`src/rtl/hud_pkg.sv`:
```
// Shared HUD types: colour constants, bar state enum, rgb type and a counter-width helper.
package hud_pkg;

  typedef logic [11:0] hud_rgb_t;

  localparam hud_rgb_t HUD_LIT   = 12'h0F0;
  localparam hud_rgb_t HUD_LOW   = 12'hF80;
  localparam hud_rgb_t HUD_GHOST = 12'hFF0;
  localparam hud_rgb_t HUD_FLASH = 12'hFFF;

  typedef enum logic [0:0] {
    IDLE  = 1'b0,
    DRAIN = 1'b1
  } hud_state_e;

  // Bits needed to hold values 0..n (at least one bit).
  function automatic int unsigned hud_cnt_w(input int unsigned n);
    return (n == 0) ? 1 : $clog2(n + 1);
  endfunction

endpackage

```
`src/rtl/health_bar_renderer_if.sv`:
```
// Pixel-side bus of one health bar: coordinate/health/frame pulse in, pixel enable/colour out.
interface health_bar_renderer_if #(
  parameter int unsigned HP_W = 4
);
  logic [9:0]        x;
  logic [9:0]        y;
  logic [HP_W-1:0]   hp;
  logic              frame_tick;
  logic              pix_en;
  hud_pkg::hud_rgb_t pix_rgb;

  modport master (output x, y, hp, frame_tick, input pix_en, pix_rgb);
  modport slave  (input x, y, hp, frame_tick, output pix_en, pix_rgb);
endinterface

```
`src/rtl/hud_seg_locator.sv`:
```
// Combinational pixel-to-segment locator: in-bar flag and segment index via parallel range compares.
module hud_seg_locator
  import hud_pkg::*;
#(
  parameter  int unsigned SEGMENTS = 8,
  parameter  int unsigned SEG_W    = 25,
  parameter  int unsigned BAR_X0   = 400,
  parameter  int unsigned BAR_Y0   = 10,
  parameter  int unsigned BAR_H    = 11,
  localparam int unsigned IDX_W    = hud_cnt_w(SEGMENTS)
) (
  input  logic [9:0]       x_i,
  input  logic [9:0]       y_i,
  output logic             in_bar_c_o,
  output logic [IDX_W-1:0] seg_idx_c_o
);

  logic [31:0] x_w;
  logic [31:0] y_w;
  logic        any_seg;
  logic        in_rows;

  assign x_w = 32'(x_i);
  assign y_w = 32'(y_i);
  assign in_rows = (y_w >= BAR_Y0) && (y_w < BAR_Y0 + BAR_H);

  // Half-open column windows never overlap, so OR-ing matching indices yields the one hit.
  always_comb begin
    any_seg     = 1'b0;
    seg_idx_c_o = '0;
    for (int unsigned i = 0; i < SEGMENTS; i++) begin
      if ((x_w >= BAR_X0 + i * SEG_W) && (x_w < BAR_X0 + (i + 1) * SEG_W)) begin
        any_seg     = 1'b1;
        seg_idx_c_o = seg_idx_c_o | IDX_W'(i);
      end
    end
  end

  assign in_bar_c_o = any_seg && in_rows;

endmodule

```
`src/rtl/health_bar_renderer.sv`:
```
// Animated health-bar pixel generator: lit/ghost segments, hit flash, low-health colour.
// Optional HEALTH_LOW_BLINK_EN blanks lit segments in alternate 16-frame phases at low health.
module health_bar_renderer
  import hud_pkg::*;
#(
  parameter int unsigned SEGMENTS     = 8,
  parameter int unsigned HP_W         = 4,
  parameter int unsigned SEG_W        = 25,
  parameter int unsigned BAR_X0       = 400,
  parameter int unsigned BAR_Y0       = 10,
  parameter int unsigned BAR_H        = 11,
  parameter int unsigned DRAIN_FRAMES = 4,
  parameter int unsigned FLASH_FRAMES = 8,
  parameter int unsigned LOW_HP       = 2
) (
  input logic                   clk,
  input logic                   rst,
  health_bar_renderer_if.slave  bus
);

  localparam int unsigned CNT_W   = hud_cnt_w(SEGMENTS);
  localparam int unsigned DRAIN_W = hud_cnt_w(DRAIN_FRAMES - 1);
  localparam int unsigned FL_W0   = hud_cnt_w(FLASH_FRAMES);
  localparam int unsigned FLASH_W = (FL_W0 < 2) ? 2 : FL_W0;
  localparam int unsigned LOW_LIM = (LOW_HP > SEGMENTS) ? SEGMENTS : LOW_HP;

  logic [HP_W-1:0]    hp_in;
  logic [31:0]        hp_w;
  logic [CNT_W-1:0]   hp_c;
  logic               in_bar;
  logic [CNT_W-1:0]   seg_idx;

  hud_state_e         state_q,  state_d;
  logic [CNT_W-1:0]   hp_q,     hp_d;
  logic [CNT_W-1:0]   ghost_q,  ghost_d;
  logic [FLASH_W-1:0] flash_q,  flash_d;
  logic [DRAIN_W-1:0] drain_q,  drain_d;
  logic               pix_en_q, pix_en_d;
  hud_rgb_t           pix_rgb_q, pix_rgb_d;

  logic lit_px, ghost_px, low_hp, flash_on, lit_vis;

  assign hp_in = bus.hp;
  assign hp_w  = 32'(hp_in);
  assign hp_c  = (hp_w > SEGMENTS) ? CNT_W'(SEGMENTS) : CNT_W'(hp_w);

  hud_seg_locator #(
    .SEGMENTS (SEGMENTS),
    .SEG_W    (SEG_W),
    .BAR_X0   (BAR_X0),
    .BAR_Y0   (BAR_Y0),
    .BAR_H    (BAR_H)
  ) u_loc (
    .x_i         (bus.x),
    .y_i         (bus.y),
    .in_bar_c_o  (in_bar),
    .seg_idx_c_o (seg_idx)
  );

  assign lit_px   = in_bar && (seg_idx < hp_c);
  assign ghost_px = in_bar && !lit_px && (seg_idx < ghost_q);
  assign low_hp   = (hp_c != '0) && (hp_c <= CNT_W'(LOW_LIM));
  assign flash_on = (flash_q != '0) && flash_q[1];

`ifdef HEALTH_LOW_BLINK_EN
  logic [4:0] blink_q, blink_d;
  assign blink_d = bus.frame_tick ? blink_q + 5'd1 : blink_q;
  assign lit_vis = lit_px && !(low_hp && blink_q[4]);

  always_ff @(posedge clk or negedge rst) begin
    if (!rst) blink_q <= '0;
    else      blink_q <= blink_d;
  end
`else
  assign lit_vis = lit_px;
`endif

  // Pixel class to colour; flash overrides both normal and low lit colours.
  always_comb begin
    pix_en_d  = lit_vis || ghost_px;
    pix_rgb_d = '0;
    if (lit_vis) begin
      if (flash_on)    pix_rgb_d = HUD_FLASH;
      else if (low_hp) pix_rgb_d = HUD_LOW;
      else             pix_rgb_d = HUD_LIT;
    end else if (ghost_px) begin
      pix_rgb_d = HUD_GHOST;
    end
  end

  // Ghost/flash control; a hit outranks the same-cycle frame tick.
  always_comb begin
    state_d = state_q;
    hp_d    = hp_c;
    ghost_d = ghost_q;
    flash_d = flash_q;
    drain_d = drain_q;
    if (bus.frame_tick && (flash_q != '0)) flash_d = flash_q - FLASH_W'(1);
    if (hp_c < hp_q) begin
      flash_d = FLASH_W'(FLASH_FRAMES);
      drain_d = '0;
      state_d = DRAIN;
    end else if ((hp_c > hp_q) && (hp_c >= ghost_q)) begin
      ghost_d = hp_c;
      state_d = IDLE;
    end else if ((state_q == DRAIN) && bus.frame_tick) begin
      if (drain_q == DRAIN_W'(DRAIN_FRAMES - 1)) begin
        drain_d = '0;
        if (ghost_q > hp_c) ghost_d = ghost_q - CNT_W'(1);
      end else begin
        drain_d = drain_q + DRAIN_W'(1);
      end
      if (ghost_d <= hp_c) begin
        ghost_d = hp_c;
        state_d = IDLE;
      end
    end
  end

  always_ff @(posedge clk or negedge rst) begin
    if (!rst) begin
      state_q   <= IDLE;
      hp_q      <= CNT_W'(SEGMENTS);
      ghost_q   <= CNT_W'(SEGMENTS);
      flash_q   <= '0;
      drain_q   <= '0;
      pix_en_q  <= 1'b0;
      pix_rgb_q <= '0;
    end else begin
      state_q   <= state_d;
      hp_q      <= hp_d;
      ghost_q   <= ghost_d;
      flash_q   <= flash_d;
      drain_q   <= drain_d;
      pix_en_q  <= pix_en_d;
      pix_rgb_q <= pix_rgb_d;
    end
  end

  assign bus.pix_en  = pix_en_q;
  assign bus.pix_rgb = pix_rgb_q;

endmodule

```
`src/flat_wrapper.sv`:
```
// flat-port wrapper written by rule: the top's interface ports become plain ports
module health_bar_renderer_flat import hud_pkg::*;
#(
  parameter int unsigned SEGMENTS     = 8,
  parameter int unsigned HP_W         = 4,
  parameter int unsigned SEG_W        = 25,
  parameter int unsigned BAR_X0       = 400,
  parameter int unsigned BAR_Y0       = 10,
  parameter int unsigned BAR_H        = 11,
  parameter int unsigned DRAIN_FRAMES = 4,
  parameter int unsigned FLASH_FRAMES = 8,
  parameter int unsigned LOW_HP       = 2
)
  (clk, rst, bus_x, bus_y, bus_hp, bus_frame_tick, bus_pix_en, bus_pix_rgb);
  health_bar_renderer_if #(.HP_W(HP_W)) bus_i ();
  input logic clk;
  input logic rst;
  input wire logic [$bits(bus_i.x)-1:0] bus_x;
  input wire logic [$bits(bus_i.y)-1:0] bus_y;
  input wire logic [$bits(bus_i.hp)-1:0] bus_hp;
  input wire logic [$bits(bus_i.frame_tick)-1:0] bus_frame_tick;
  output wire logic [$bits(bus_i.pix_en)-1:0] bus_pix_en;
  output wire logic [$bits(bus_i.pix_rgb)-1:0] bus_pix_rgb;
  assign bus_i.x = bus_x;
  assign bus_i.y = bus_y;
  assign bus_i.hp = bus_hp;
  assign bus_i.frame_tick = bus_frame_tick;
  assign bus_pix_en = bus_i.pix_en;
  assign bus_pix_rgb = bus_i.pix_rgb;
  health_bar_renderer #(.SEGMENTS(SEGMENTS), .HP_W(HP_W), .SEG_W(SEG_W), .BAR_X0(BAR_X0), .BAR_Y0(BAR_Y0), .BAR_H(BAR_H), .DRAIN_FRAMES(DRAIN_FRAMES), .FLASH_FRAMES(FLASH_FRAMES), .LOW_HP(LOW_HP)) u_core (.clk(clk), .rst(rst), .bus(bus_i));
endmodule
```
`config.mk`:
```
export PLATFORM = asap7
export DESIGN_NAME = health_bar_renderer_flat
export DESIGN_NICKNAME = d
export VERILOG_FILES = /design/src/rtl/hud_pkg.sv /design/src/rtl/health_bar_renderer_if.sv /design/src/rtl/hud_seg_locator.sv /design/src/rtl/health_bar_renderer.sv /design/src/flat_wrapper.sv
export SDC_FILE = /design/constraint.sdc
export NUM_CORES = 1
export LEC_CHECK = 0
export ABC_AREA = 1
export ABC_CLOCK_PERIOD_IN_PS = 300
export BUFFER_PORTS_ARGS = -buffer_cell BUFx3_ASAP7_75t_R
export CAP_MARGIN = 20
export CORE_UTILIZATION = 52
export CORNER = TC
export DETAILED_ROUTE_END_ITERATION = 6
export GPL_TIMING_DRIVEN = 0
export PLACE_DENSITY = 0.78
export SYNTH_ARGS = -nofsm -noshare
export SYNTH_HDL_FRONTEND = slang
export SYNTH_SLANG_ARGS = --single-unit
```
`constraint.sdc`:
```
# times in ps, capacitances in fF
create_clock -name clk -period 300 [get_ports clk]
set_input_delay 0 -clock clk [delete_from_list [all_inputs] [get_ports clk]]
set_output_delay 0 -clock clk [all_outputs]
set_load 2 [all_outputs]
```
Word level (Yosys, flattened, before mapping)
Index checks and enable logic that the tools add are counted.

Word-level logic and storage cells: 108. Output and inout port bits: 13. Input port bits: 27. Bits in registers: 28.

Eq/ne operators: 2. Reductions and logical operators: 30. Bitwise gates (word level): 1. Magnitude comparators: 27. Add/subtract/negate cells: 3. Mux-type cells: 38.

Operators by type and width (number): $ge 10x9->1 const B (5); $mux 12 (4); $mux 4 (11); $lt 10x10->1 const B (4); $lt 10x9->1 const B (4); $ge 10x10->1 const B (3); $logic_and 1x1->1 (18); $mux 1 (13); $mux 2 (6); $mux 3 (4); $ge 10x4->1 const B (1); $lt 10x5->1 const B (1); $gt 4x4->1 (2); $lt 3x4->1 (2); $reduce_bool 4->1 (2); $sub 4x1->4 const B (2); $reduce_and 2->1 (3); $reduce_bool 2->1 (3); $reduce_bool 3->1 (2); $ge 4x4->1 (1); $gt 4x4->1 const B (1); $le 4x2->1 const B (1); $le 4x4->1 (1); $lt 4x4->1 (1); other kinds (6) (6).

Logic depth before layout (Yosys ltp)
Gate-level depths: netlist (run 1).

Depth in word-level cells: 17. Mapped depth: 13. Mapped depth without buffers: 13.

Hierarchy
Synthesis (run 1) repeated with hierarchy kept, for this count alone.

Cell total of the unflattened synthesis: 285. Area total of the unflattened synthesis: 32.645 µm².

Modules (own cells, without submodules): health_bar_renderer (times used 1, cells each 191, area each 23.328 µm², seq. area each 7.203 µm²); hud_seg_locator (times used 1, cells each 94, area each 9.317 µm², seq. area each 0.000 µm²).

Least setup slack after synthesis (run 1)
OpenSTA, ideal clock, no wires.

Kind: flip-flop to flip-flop. From: register u_core.ghost_q[2]. To: register u_core.ghost_q[1]. Data arrival time: 294.0 ps. Stages on the path, launching flop included: 13. Buffers on the path: 1. Period minus slack after synthesis: 318.1 ps. Library setup time: 24.1 ps. Setup slack: -18.1 ps. Required time: 275.9 ps. Cell sequence: DFFASRHQNx1 -> BUFx2 -> NOR2x1 -> NAND2x1 -> AOI21x1 -> AOI21x1 -> NAND3x2 -> NAND2x1 -> NOR2x1 -> OAI21x1 -> OAI21x1 -> NOR2x1 -> OAI21x1.

Word-level cells in the longest chain between the ends: 10. Elaborated cells on any way between the ends: 15. Classes of those cells: add/sub: 1; order compare: 3; mux: 8; reduce/logical: 3.

RTL lines: start: declaration (RTL line health_bar_renderer.sv:35) `logic [CNT_W-1:0] ghost_q, ghost_d;`; start signal: assignment (RTL line health_bar_renderer.sv:124) `ghost_q <= CNT_W'(SEGMENTS);`; start signal: assignment (RTL line health_bar_renderer.sv:132) `ghost_q <= ghost_d;`; $sub 4x1->4 or $gt 4x4->1 (tied branches) (RTL line health_bar_renderer.sv:109) `if (ghost_q > hp_c) ghost_d = ghost_q - CNT_W'(1);`; $mux 4 (RTL line health_bar_renderer.sv:109); $mux 4 (RTL line health_bar_renderer.sv:107) `if (drain_q == DRAIN_W'(DRAIN_FRAMES - 1)) begin`; $mux 4 (RTL line health_bar_renderer.sv:106) `end else if ((state_q == DRAIN) && bus.frame_tick) begin`; $mux 4 (RTL line health_bar_renderer.sv:103) `end else if ((hp_c > hp_q) && (hp_c >= ghost_q)) begin`; $mux 4 (RTL line health_bar_renderer.sv:99) `if (hp_c < hp_q) begin`; $le 4x4->1 (RTL line health_bar_renderer.sv:113) `if (ghost_d <= hp_c) begin`; $mux 4 (RTL line health_bar_renderer.sv:113); $mux 4 (RTL line health_bar_renderer.sv:106); $mux 4 (RTL line health_bar_renderer.sv:103).

Several ways; a longest one is shown, not always the timed one. The select of a mux whose other input is x is not followed. A chain may end at the register's enable or synchronous reset.

Worst setup path after layout (run 1)
From: register u_core.ghost_q[3]. To: register u_core.state_q.

Word-level cells in the longest chain between the ends: 9. Elaborated cells on any way between the ends: 15. Classes of those cells: add/sub: 1; order compare: 3; mux: 7; reduce/logical: 4.

RTL lines: $sub 4x1->4 or $gt 4x4->1 (tied branches) (RTL line health_bar_renderer.sv:109); $mux 4 (RTL line health_bar_renderer.sv:109); $mux 4 (RTL line health_bar_renderer.sv:107); $mux 4 (RTL line health_bar_renderer.sv:106); $mux 4 (RTL line health_bar_renderer.sv:103); $mux 4 (RTL line health_bar_renderer.sv:99); $le 4x4->1 (RTL line health_bar_renderer.sv:113); $reduce_bool 3->1 (no source line); $reduce_and 2->1 (no source line); end signal: assignment (RTL line health_bar_renderer.sv:130) `state_q <= state_d;`; end: declaration (RTL line health_bar_renderer.sv:33) `hud_state_e state_q, state_d;`.

Several ways; a longest one is shown, not always the timed one. The select of a mux whose other input is x is not followed.

==> results.yml, run 1 <==
synth:
  synth-seq-cells: 19
  yosys.cell_types.count: 33
  yosysWarnings: 1
  ys_seq_area_frac: 0.2276
  syn_area_per_cell_um2: 0.1146
  synthFlopType: "DFFASRHQNx1"
  async_reset_ff_frac: 1.000
  synth_area_um2: 31.64
  netlist_instances: 276
route:
  num_vias: 2481
  wl_um: 610
  via_per_inst: 5.756
  route.detailed.drc: 0
  drt_pre_antenna_iters: 4
  drtAntennaViolNets: 0
  initialDrtViolationCount: 20
  wl_per_cell_um: 1.415
min_path:
  min_path_type: "in2async"
timing:
  hold_violations: 11
  maxSlewHeadroom: 0.7216
  timing.hold.ws_ps: -3.339
  tightest_slew_ps: 89.09
  setup_viol: 4
  skew_ps: 6.572
  slew_violations: 0
  setup_ws_ps: -33.48
  min_period_over_period: 1.112
  max_freq_mhz: 2999
  period_minus_slack_ps: 333.5
  rsz0062_at_grt: "true"
layout:
  drive_above_1_share: 0.3760
  layout_commonest_cell: "BUFx3"
  stdcell_area_um2: 41.39
  final_cell_mix: "BUFx3, INVx1, NAND2x1"
  n_antenna_cell: 0
  area_growth_pct: 30.83
  nNetsFinal: 403
  fill_cells: 312
critical_path:
  crit_arrival_ps: 366
  path_class: "reg2reg"
  cp_max_fo: 8
  crit_path_end_kind: "flop"
  critPathLaunchType: "flop"
  rrSetupSlack_ps: -33
  worst_ep_required_time_ps: 332
power:
  max-vdd-ir-drop_mv: 3.797
  power_per_cell_area_nw_per_um2: 11890
  power_w: 0.0004922
  p_leak_nw: 32.85
clocking:
  clock_latency_ps: 51
  cts_tree: "done"
  cts_buffers: 3
  numClockSinks: 19
  clk_pin_slew_ps: 42
  clk_path_buf_depth: 2
  htreeDepth: 1
  cts_root_buffer: "BUFx2"
placed_design:
  port_buffers: 37
  gp_congestion: 0.4975
  dpl_cell_area_um2: 37.46
  dp_hpwl_um: 461.2
die:
  start_util: 0.5420
  dieArea_um2: 96.04
  io_pins: 40
  core_area_um2: 58.38
  fp.dieW_um: 9.800
  fp.dieH_um: 9.800
  std_cell_rows: 28
global_route:
  grt.overflow.total: 0
  grt_pass1_vias: 2397
  grt_start_max_net_pins: 20
  grt_usage: 0.07628
  grt_pass1_wl_um: 987
outcome:
  run_status: "finished, violations left"
  violations: "negative hold slack, negative setup slack"
job:
  maxCapViolCount: 0
-- metal layers --
metal,up-vias,GRT usage,wire length (um)
M5,0,0.03188,35
M6,0,0,0
M2,1297,0.1650,221
M3,113,0.1619,310
M1,1042,-,-
M7,-,0,0
M4,29,0.009636,43
-- cells in the mapped netlist, types with 7 or more instances --
| cell | count | area, um^2 |
|---|---|---|
| INVx1 | 41 | 1.793 |
| NAND2x1 | 36 | 3.149 |
| NOR2x1 | 33 | 2.887 |
| OAI21x1 | 25 | 2.916 |
| AOI21x1 | 24 | 2.799 |
| DFFASRHQNx1 | 19 | 7.203 |
| BUFx2 | 12 | 0.8748 |
| AND2x2 | 11 | 0.9623 |
| AO21x1 | 11 | 0.9623 |
| NAND3x1 | 8 | 1.283 |
| OA21x2 | 7 | 0.7144 |
| XOR2x2 | 7 | 1.123 |
-- through the flow --
stage | setup TNS (ps) | cells | worst slack [ps] | hold WS, ps | util
2_1_floorplan | -40.15 | 294 | -15.01 | -26.67 | -
3_3_place_gp | -118.4 | 387 | -34.96 | 6.176 | 0.6416
3_5_place_dp | -133.5 | 387 | -38.90 | 6.462 | 0.6416
4_1_cts | -95.63 | 421 | -25.72 | 0.2709 | 0.6918
5_1_grt | -179.8 | 431 | -45.65 | 0.007550 | 0.7090
6_report | -124.2 | 431 | -33.48 | -3.339 | 0.7090
-- worst max-delay path, stage by stage, from the launching register on --
cell         delay [ps]
DFFASRHQNx1          77
XNOR2x1              34
AOI21x1              22
AOI21x1              27
NAND3x2              36
BUFx3                28
NOR3x1               11
OAI21x1              15
OAI21x1              22
BUFx3                26
AOI22x1              14
-- final timing paths --
kind	cells past startpoint	to	start
max	10	u_core.state_q	u_core.ghost_q[3]
min reg2reg	1	u_core.state_q	u_core.state_q
max in group asynchronous	4	u_core.ghost_q[3]	rst
min in group clk	4	u_core.hp_q[3]	bus_hp[3]
max reg2reg	10	u_core.state_q	u_core.ghost_q[3]
min	4	u_core.drain_q[1]	rst
-- area by class of cell --
type	instances	area, um^2	share of cell area
clock inverters	1	0.08748	0.002113
multi-input cells	194	21.00	0.5072
clock buffers	3	0.2187	0.005284
well taps	56	1.633	0.03945
flip-flops and latches	19	7.203	0.1740
inverters	47	2.202	0.05319
repair buffers	77	6.576	0.1589
plain buffers	15	1.648	0.03980
tie cells	19	0.8311	0.02008
-- flip-flops by register name, indices dropped and copies added, names as in the netlist --
signal,cells
u_core.bus.pix_rgb,4
u_core.flash_q,4
u_core.ghost_q,4
u_core.hp_q,4
u_core.drain_q,2
u_core.state_q,1
-- repair_timing --
action | CTS | global route
setup endpoints to repair | 5 | 5
pin swaps | 5 | 12
setup buffers | 15 | 10
gates resized for setup | 5 | 1
hold buffers | 15 | 0
hold endpoints to repair | 29 | 0
-- power breakdown --
| part | switching, W | internal [W] |
|---|---|---|
| registers | 0.0000147 | 0.0000835 |
| logic | 0.000186 | 0.000168 |
| clock network | 0.0000278 | 0.0000120 |
-- logic make-up after synthesis --
kind of cell | synth area share
AND/OR/NAND/NOR | 0.3479
buffers and inverters | 0.1134
XOR/XNOR | 0.05207
AO/OA/AOI/OAI | 0.2576
flip-flops | 0.2276
other | 0.001382
No activity file was read; power rests on OpenSTA's default activity.
==> run 2, diff against run 1 <==
ABC_AREA = not set   (was 1)
CORE_UTILIZATION = 51   (was 52)
REMOVE_ABC_BUFFERS = 1   (was not set)
==> results.yml, run 2 <==
timing:
  rsz0062_at_grt: "true"
  setup_ws_ps: -68.57
  skew_ps: 4.404
  max_freq_mhz: 2713
  timing.hold.ws_ps: 1.820
  slew_violations: 0
  setup_viol: 7
  hold_violations: 0
  period_minus_slack_ps: 368.6
  tightest_slew_ps: 90.05
  min_period_over_period: 1.229
  maxSlewHeadroom: 0.7186
job:
  maxCapViolCount: 0
clocking:
  cts_tree: "done"
  clk_path_buf_depth: 2
  cts_root_buffer: "BUFx2"
  cts_buffers: 3
  numClockSinks: 19
  clk_pin_slew_ps: 34
  htreeDepth: 1
  clock_latency_ps: 46
global_route:
  grt_pass1_vias: 2088
  grt_pass1_wl_um: 913
  grt_start_max_net_pins: 20
  grt_usage: 0.07834
  grt.overflow.total: 0
placed_design:
  dp_hpwl_um: 402.8
  post-place-ws_ps: -98.46
  port_buffers: 39
  gp_congestion: 0.5211
critical_path:
  slowest_delay_ps: 77
  cp_top_family: "compound AO/OA/AOI/OAI gates"
  cp_slowest_cell: "DFFASRHQNx1"
  critPathLaunchType: "flop"
  crit_path_end_kind: "flop"
  path_class: "reg2reg"
  crit_chain: "BUFx3, NAND2x1, AO221x1, AO31x2, AND3x4, XNOR2x2, OA31x2, OA211x2, OR4x1"
  cp_max_fo: 6
  crit_buf_inv: 1
  worst_ep_required_time_ps: 347
  crit_arrival_ps: 415
synth:
  post-synth-top-area-cell: "DFFASRHQNx1"
  synth_common_cells: "DFFASRHQNx1, INVx1, NAND2x1"
  synth_top_area_share: 0.2564
  synth.area.top_cells: "DFFASRHQNx1, NAND2x1, OA21x2"
  yosys.cell_types.count: 42
  async_reset_ff_frac: 1.000
  ys_seq_area_frac: 0.2564
  syn_area_per_cell_um2: 0.1277
  synth-seq-cells: 19
  netlist_instances: 220
  synth_area_um2: 28.10
  synthFlopType: "DFFASRHQNx1"
  yosysWarnings: 1
power:
  p_leak_nw: 28.81
  seqPwrFrac: 0.313
  power_per_cell_area_nw_per_um2: 6821
  power.net_switching_w: 0.00009377
  internal_power_w: 0.0001436
  pwr-share-clk: 0.155
  comb_power_share: 0.532
  p_sw_frac: 0.3950
  max-vdd-ir-drop_mv: 1.668
route:
  wl_um: 553
  routed-wl-m3_um: 271
  wl_per_cell_um: 1.617
  initialDrtViolationCount: 33
  wl_m2_um: 209
  via_per_inst: 6.573
  route.m4.wl_um: 60
  drt_pre_antenna_iters: 4
  num_vias: 2248
  route.detailed.drc: 0
  drtAntennaViolNets: 0
die:
  core_area_um2: 53.54
  io_pins: 40
  fp.dieH_um: 9.422
  start_util: 0.5248
  std_cell_rows: 27
  fp.dieW_um: 9.422
  dieArea_um2: 88.77
layout:
  layout_commonest_cell: "BUFx3"
  final_cell_mix: "BUFx3, DFFASRHQNx1, TIEHIx1"
  drive_above_1_share: 0.4583
  postLayoutCoreUtil: 0.6501
  n_antenna_cell: 0
  fill_cells: 295
  area_growth_pct: 23.87
  nNetsFinal: 316
outcome:
  run_status: "finished, violations left"
  violations: "negative setup slack"
min_path:
  min_path_type: "in2reg"
==> run 2: final timing paths <==
check,start,to,slack (ps),cells after the start
max,u_core.ghost_q[1],u_core.ghost_q[1],-69,9
min,bus_frame_tick,u_core.flash_q[0],2,4
max reg2reg,u_core.ghost_q[1],u_core.ghost_q[1],-69,9
min reg2reg,u_core.flash_q[3],u_core.flash_q[3],60,1
max in group asynchronous,rst,u_core.hp_q[3],242,4
min in group asynchronous,rst,u_core.ghost_q[2],2,4
==> run 2: worst min-delay path: stages <==
cell,delay [ps]
BUFx2,14
BUFx3,20
NOR2x1,11
OA21x2,23
==> run 2: cell type report <==
class / instances / area [um^2] / share of cell area
inverter: 22 / 1.137 / 0.03268
tie: 19 / 0.8311 / 0.02388
tap: 54 / 1.575 / 0.04525
timing repair buffer: 67 / 5.759 / 0.1655
sequential: 19 / 7.203 / 0.2070
clock buffer: 4 / 0.2916 / 0.008379
multi-input combinational: 157 / 18.01 / 0.5174
==> run 2: cells by family after synthesis <==
logic type               synth area share
flip-flops                         0.2564
AO/OA/AOI/OAI                      0.2698
AND/OR/NAND/NOR                    0.2911
other                            0.001557
adder cells (fa/ha/maj)           0.01401
buffers and inverters              0.1157
XOR/XNOR                          0.05138
==> run 2: per-stage QoR <==
step,TNS (ps),instances,area (um^2),power [W]
after floorplan,-272.5,217,26.73,0.0001526
after global placement,-458.6,310,31.71,0.0001749
after detailed placement,-449.5,310,31.71,0.0001758
after CTS,-325.8,341,34.72,0.0002356
after global routing,-420.0,342,34.80,0.0002454
final,-375.8,342,34.80,0.0002374
==> run 2: routing by layer <==
metal	part of all wire	GRT usage	vias to the layer above
M1	-	-	892
M2	0.38	0.1733	1215
M3	0.49	0.1616	128
M4	0.11	0.02143	13
M5	0.022	0.02191	0
M6	0	0	0
M7	0	0	-
==> run 2: what timing repair did <==
action | in CTS | in global routing
gates resized for setup | 8 | 0
setup buffers | 16 | 1
hold buffers | 11 | 0
endpoints found under the hold margin | 28 | 0
pin swaps | 12 | 1
endpoints found under the setup margin | 7 | 7
==> run 2: power groups by stage <==
stage,combinational [W],sequential [W],clock [W]
6_report,0.000126,0.0000744,0.0000368
5_1_grt,0.000131,0.0000752,0.0000394
4_1_cts,0.000124,0.0000742,0.0000370
3_5_place_dp,0.0000958,0.0000799,0
3_3_place_gp,0.0000949,0.0000800,0
2_1_floorplan,0.0000750,0.0000777,0
==> run 3, diff against run 2 <==
SKIP_LAST_GASP = 1   (was not set)
==> results.yml, run 3 (synthesized netlist as in run 2, its figures left out) <==
layout:
  n_antenna_cell: 0
  stdcell_area_um2: 34.80
  drive_above_1_share: 0.4583
  area_growth_pct: 23.87
  nNetsFinal: 316
  layout_commonest_cell: "BUFx3"
  final_cell_mix: "BUFx3, DFFASRHQNx1, TIEHIx1"
  instances_no_fill: 342
placed_design:
  port_buffers: 39
  dpl_cell_area_um2: 31.71
  dp_hpwl_um: 402.8
  dp_cells: 310
  gp_congestion: 0.5211
  post-place-ws_ps: -98.46
critical_path:
  cp_max_fo: 6
  critPathLaunchType: "flop"
  cp_slowest_cell: "DFFASRHQNx1"
  r2r-start: "u_core.ghost_q[1]"
  critPathLaunch: "u_core.ghost_q[1]"
  worst_ep_required_time_ps: 347
  r2r_end: "u_core.ghost_q[1]"
  crit_path_end_kind: "flop"
  rrSetupSlack_ps: -68
  slowest_delay_ps: 77
  crit_buf_inv: 1
  crit_chain: "BUFx3, NAND2x1, AO221x1, AO31x2, AND3x4, XNOR2x2, OA31x2, OA211x2, OR4x1"
  r2r_cells: 9
  cp_top_family: "compound AO/OA/AOI/OAI gates"
  crit_arrival_ps: 415
  path_class: "reg2reg"
route:
  drtAntennaViolNets: 0
  top_signal_layer_used: "M5"
  via_per_inst: 6.541
  drt_pre_antenna_iters: 4
  num_vias: 2237
  initialDrtViolationCount: 36
  routed-wl-m3_um: 271
  route.m4.wl_um: 60
  route.detailed.drc: 0
  wl_m2_um: 207
  wl_per_cell_um: 1.611
  wl_um: 551
clocking:
  htreeDepth: 1
  cts_root_buffer: "BUFx2"
  cts_buffers: 3
  clk_pin_slew_ps: 34
  cts_tree: "done"
  clk_path_buf_depth: 2
  numClockSinks: 19
  clock_latency_ps: 46
die:
  start_util: 0.5248
  fp.dieH_um: 9.422
  std_cell_rows: 27
  core_area_um2: 53.54
  io_pins: 40
  dieArea_um2: 88.77
  fp.dieW_um: 9.422
timing:
  setup-tns-final_ps: -374.8
  tightest_slew_ps: 89.07
  period_minus_slack_ps: 368.0
  min_period_over_period: 1.227
  rsz0062_at_grt: "true"
  slew_violations: 0
  maxSlewHeadroom: 0.7216
  setup_ws_ps: -67.99
  hold_violations: 0
  max_freq_mhz: 2717
  setup_viol: 7
  skew_ps: 4.316
outcome:
  run_status: "finished, violations left"
  violations: "negative setup slack"
power:
  p_leak_nw: 28.80
  max-vdd-ir-drop_mv: 1.664
  power_per_cell_area_nw_per_um2: 6818
global_route:
  grt.overflow.total: 0
  grt_start_max_net_pins: 20
  grt_pass1_vias: 2086
  grt_usage: 0.07834
  grt_pass1_wl_um: 913
min_path:
  min_from: "bus_frame_tick"
  timing.hold.worst_endpoint: "u_core.flash_q[0]"
  hold_depth: 4
  min_path_type: "in2reg"
job:
  maxCapViolCount: 0
## run 3: what timing repair did
action                                  4_1_cts  5_1_grt
setup buffers                                16        1
pin swaps                                    11        1
hold buffers                                 11        0
endpoints found under the setup margin        7        7
endpoints found under the hold margin        28        0
gates resized for setup                       8        0
## run 3: through the flow
stage | power (W) | hold slack [ps] | util
2_1_floorplan | 0.0001526 | -26.67 | -
3_3_place_gp | 0.0001749 | 5.975 | 0.5923
3_5_place_dp | 0.0001758 | 6.250 | 0.5923
4_1_cts | 0.0002356 | 1.529 | 0.6484
5_1_grt | 0.0002454 | 0.8535 | 0.6501
6_report | 0.0002373 | 1.980 | 0.6501
## run 3: layout make-up
class / instances / area [um^2]
clock buffer: 4 / 0.2916
timing repair buffer: 67 / 5.759
sequential: 19 / 7.203
tie: 19 / 0.8311
inverter: 22 / 1.137
tap: 54 / 1.575
fill: 295 / 18.74
multi-input combinational: 157 / 18.01
## run 3: per-layer routing
layer	track usage	vias to the layer above
M7	0	-
M6	0	0
M5	0.02191	0
M4	0.02143	13
M3	0.1616	126
M2	0.1733	1206
M1	-	892
## run 3: worst max path at each step
stage | to | depth (start not counted)
after CTS | u_core.ghost_q[1] | 9
final | u_core.ghost_q[1] | 9
after floorplan | u_core.ghost_q[1] | 8
after global placement | u_core.ghost_q[1] | 8
after global routing | u_core.ghost_q[1] | 9
after detailed placement | u_core.ghost_q[1] | 8
## run 3: where the power goes
| group | internal (W) | switching (W) | total (W) |
|---|---|---|---|
| clock network | 0.0000136 | 0.0000231 | 0.0000367 |
| logic | 0.0000662 | 0.0000600 | 0.000126 |
| registers | 0.0000638 | 0.0000106 | 0.0000744 |
| total | 0.000144 | 0.0000937 | 0.000237 |
## run 3: worst register-to-register path, delay by kind of cell (launching register included)
| family | cells | stage delay [ps] |
|---|---|---|
| AOI/OAI and AO/OA | 4 | 137 |
| and+or+nand+nor | 3 | 84 |
| DFF | 1 | 77 |
| buffers and inverters | 1 | 30 |
| xor gates and xnor gates | 1 | 41 |
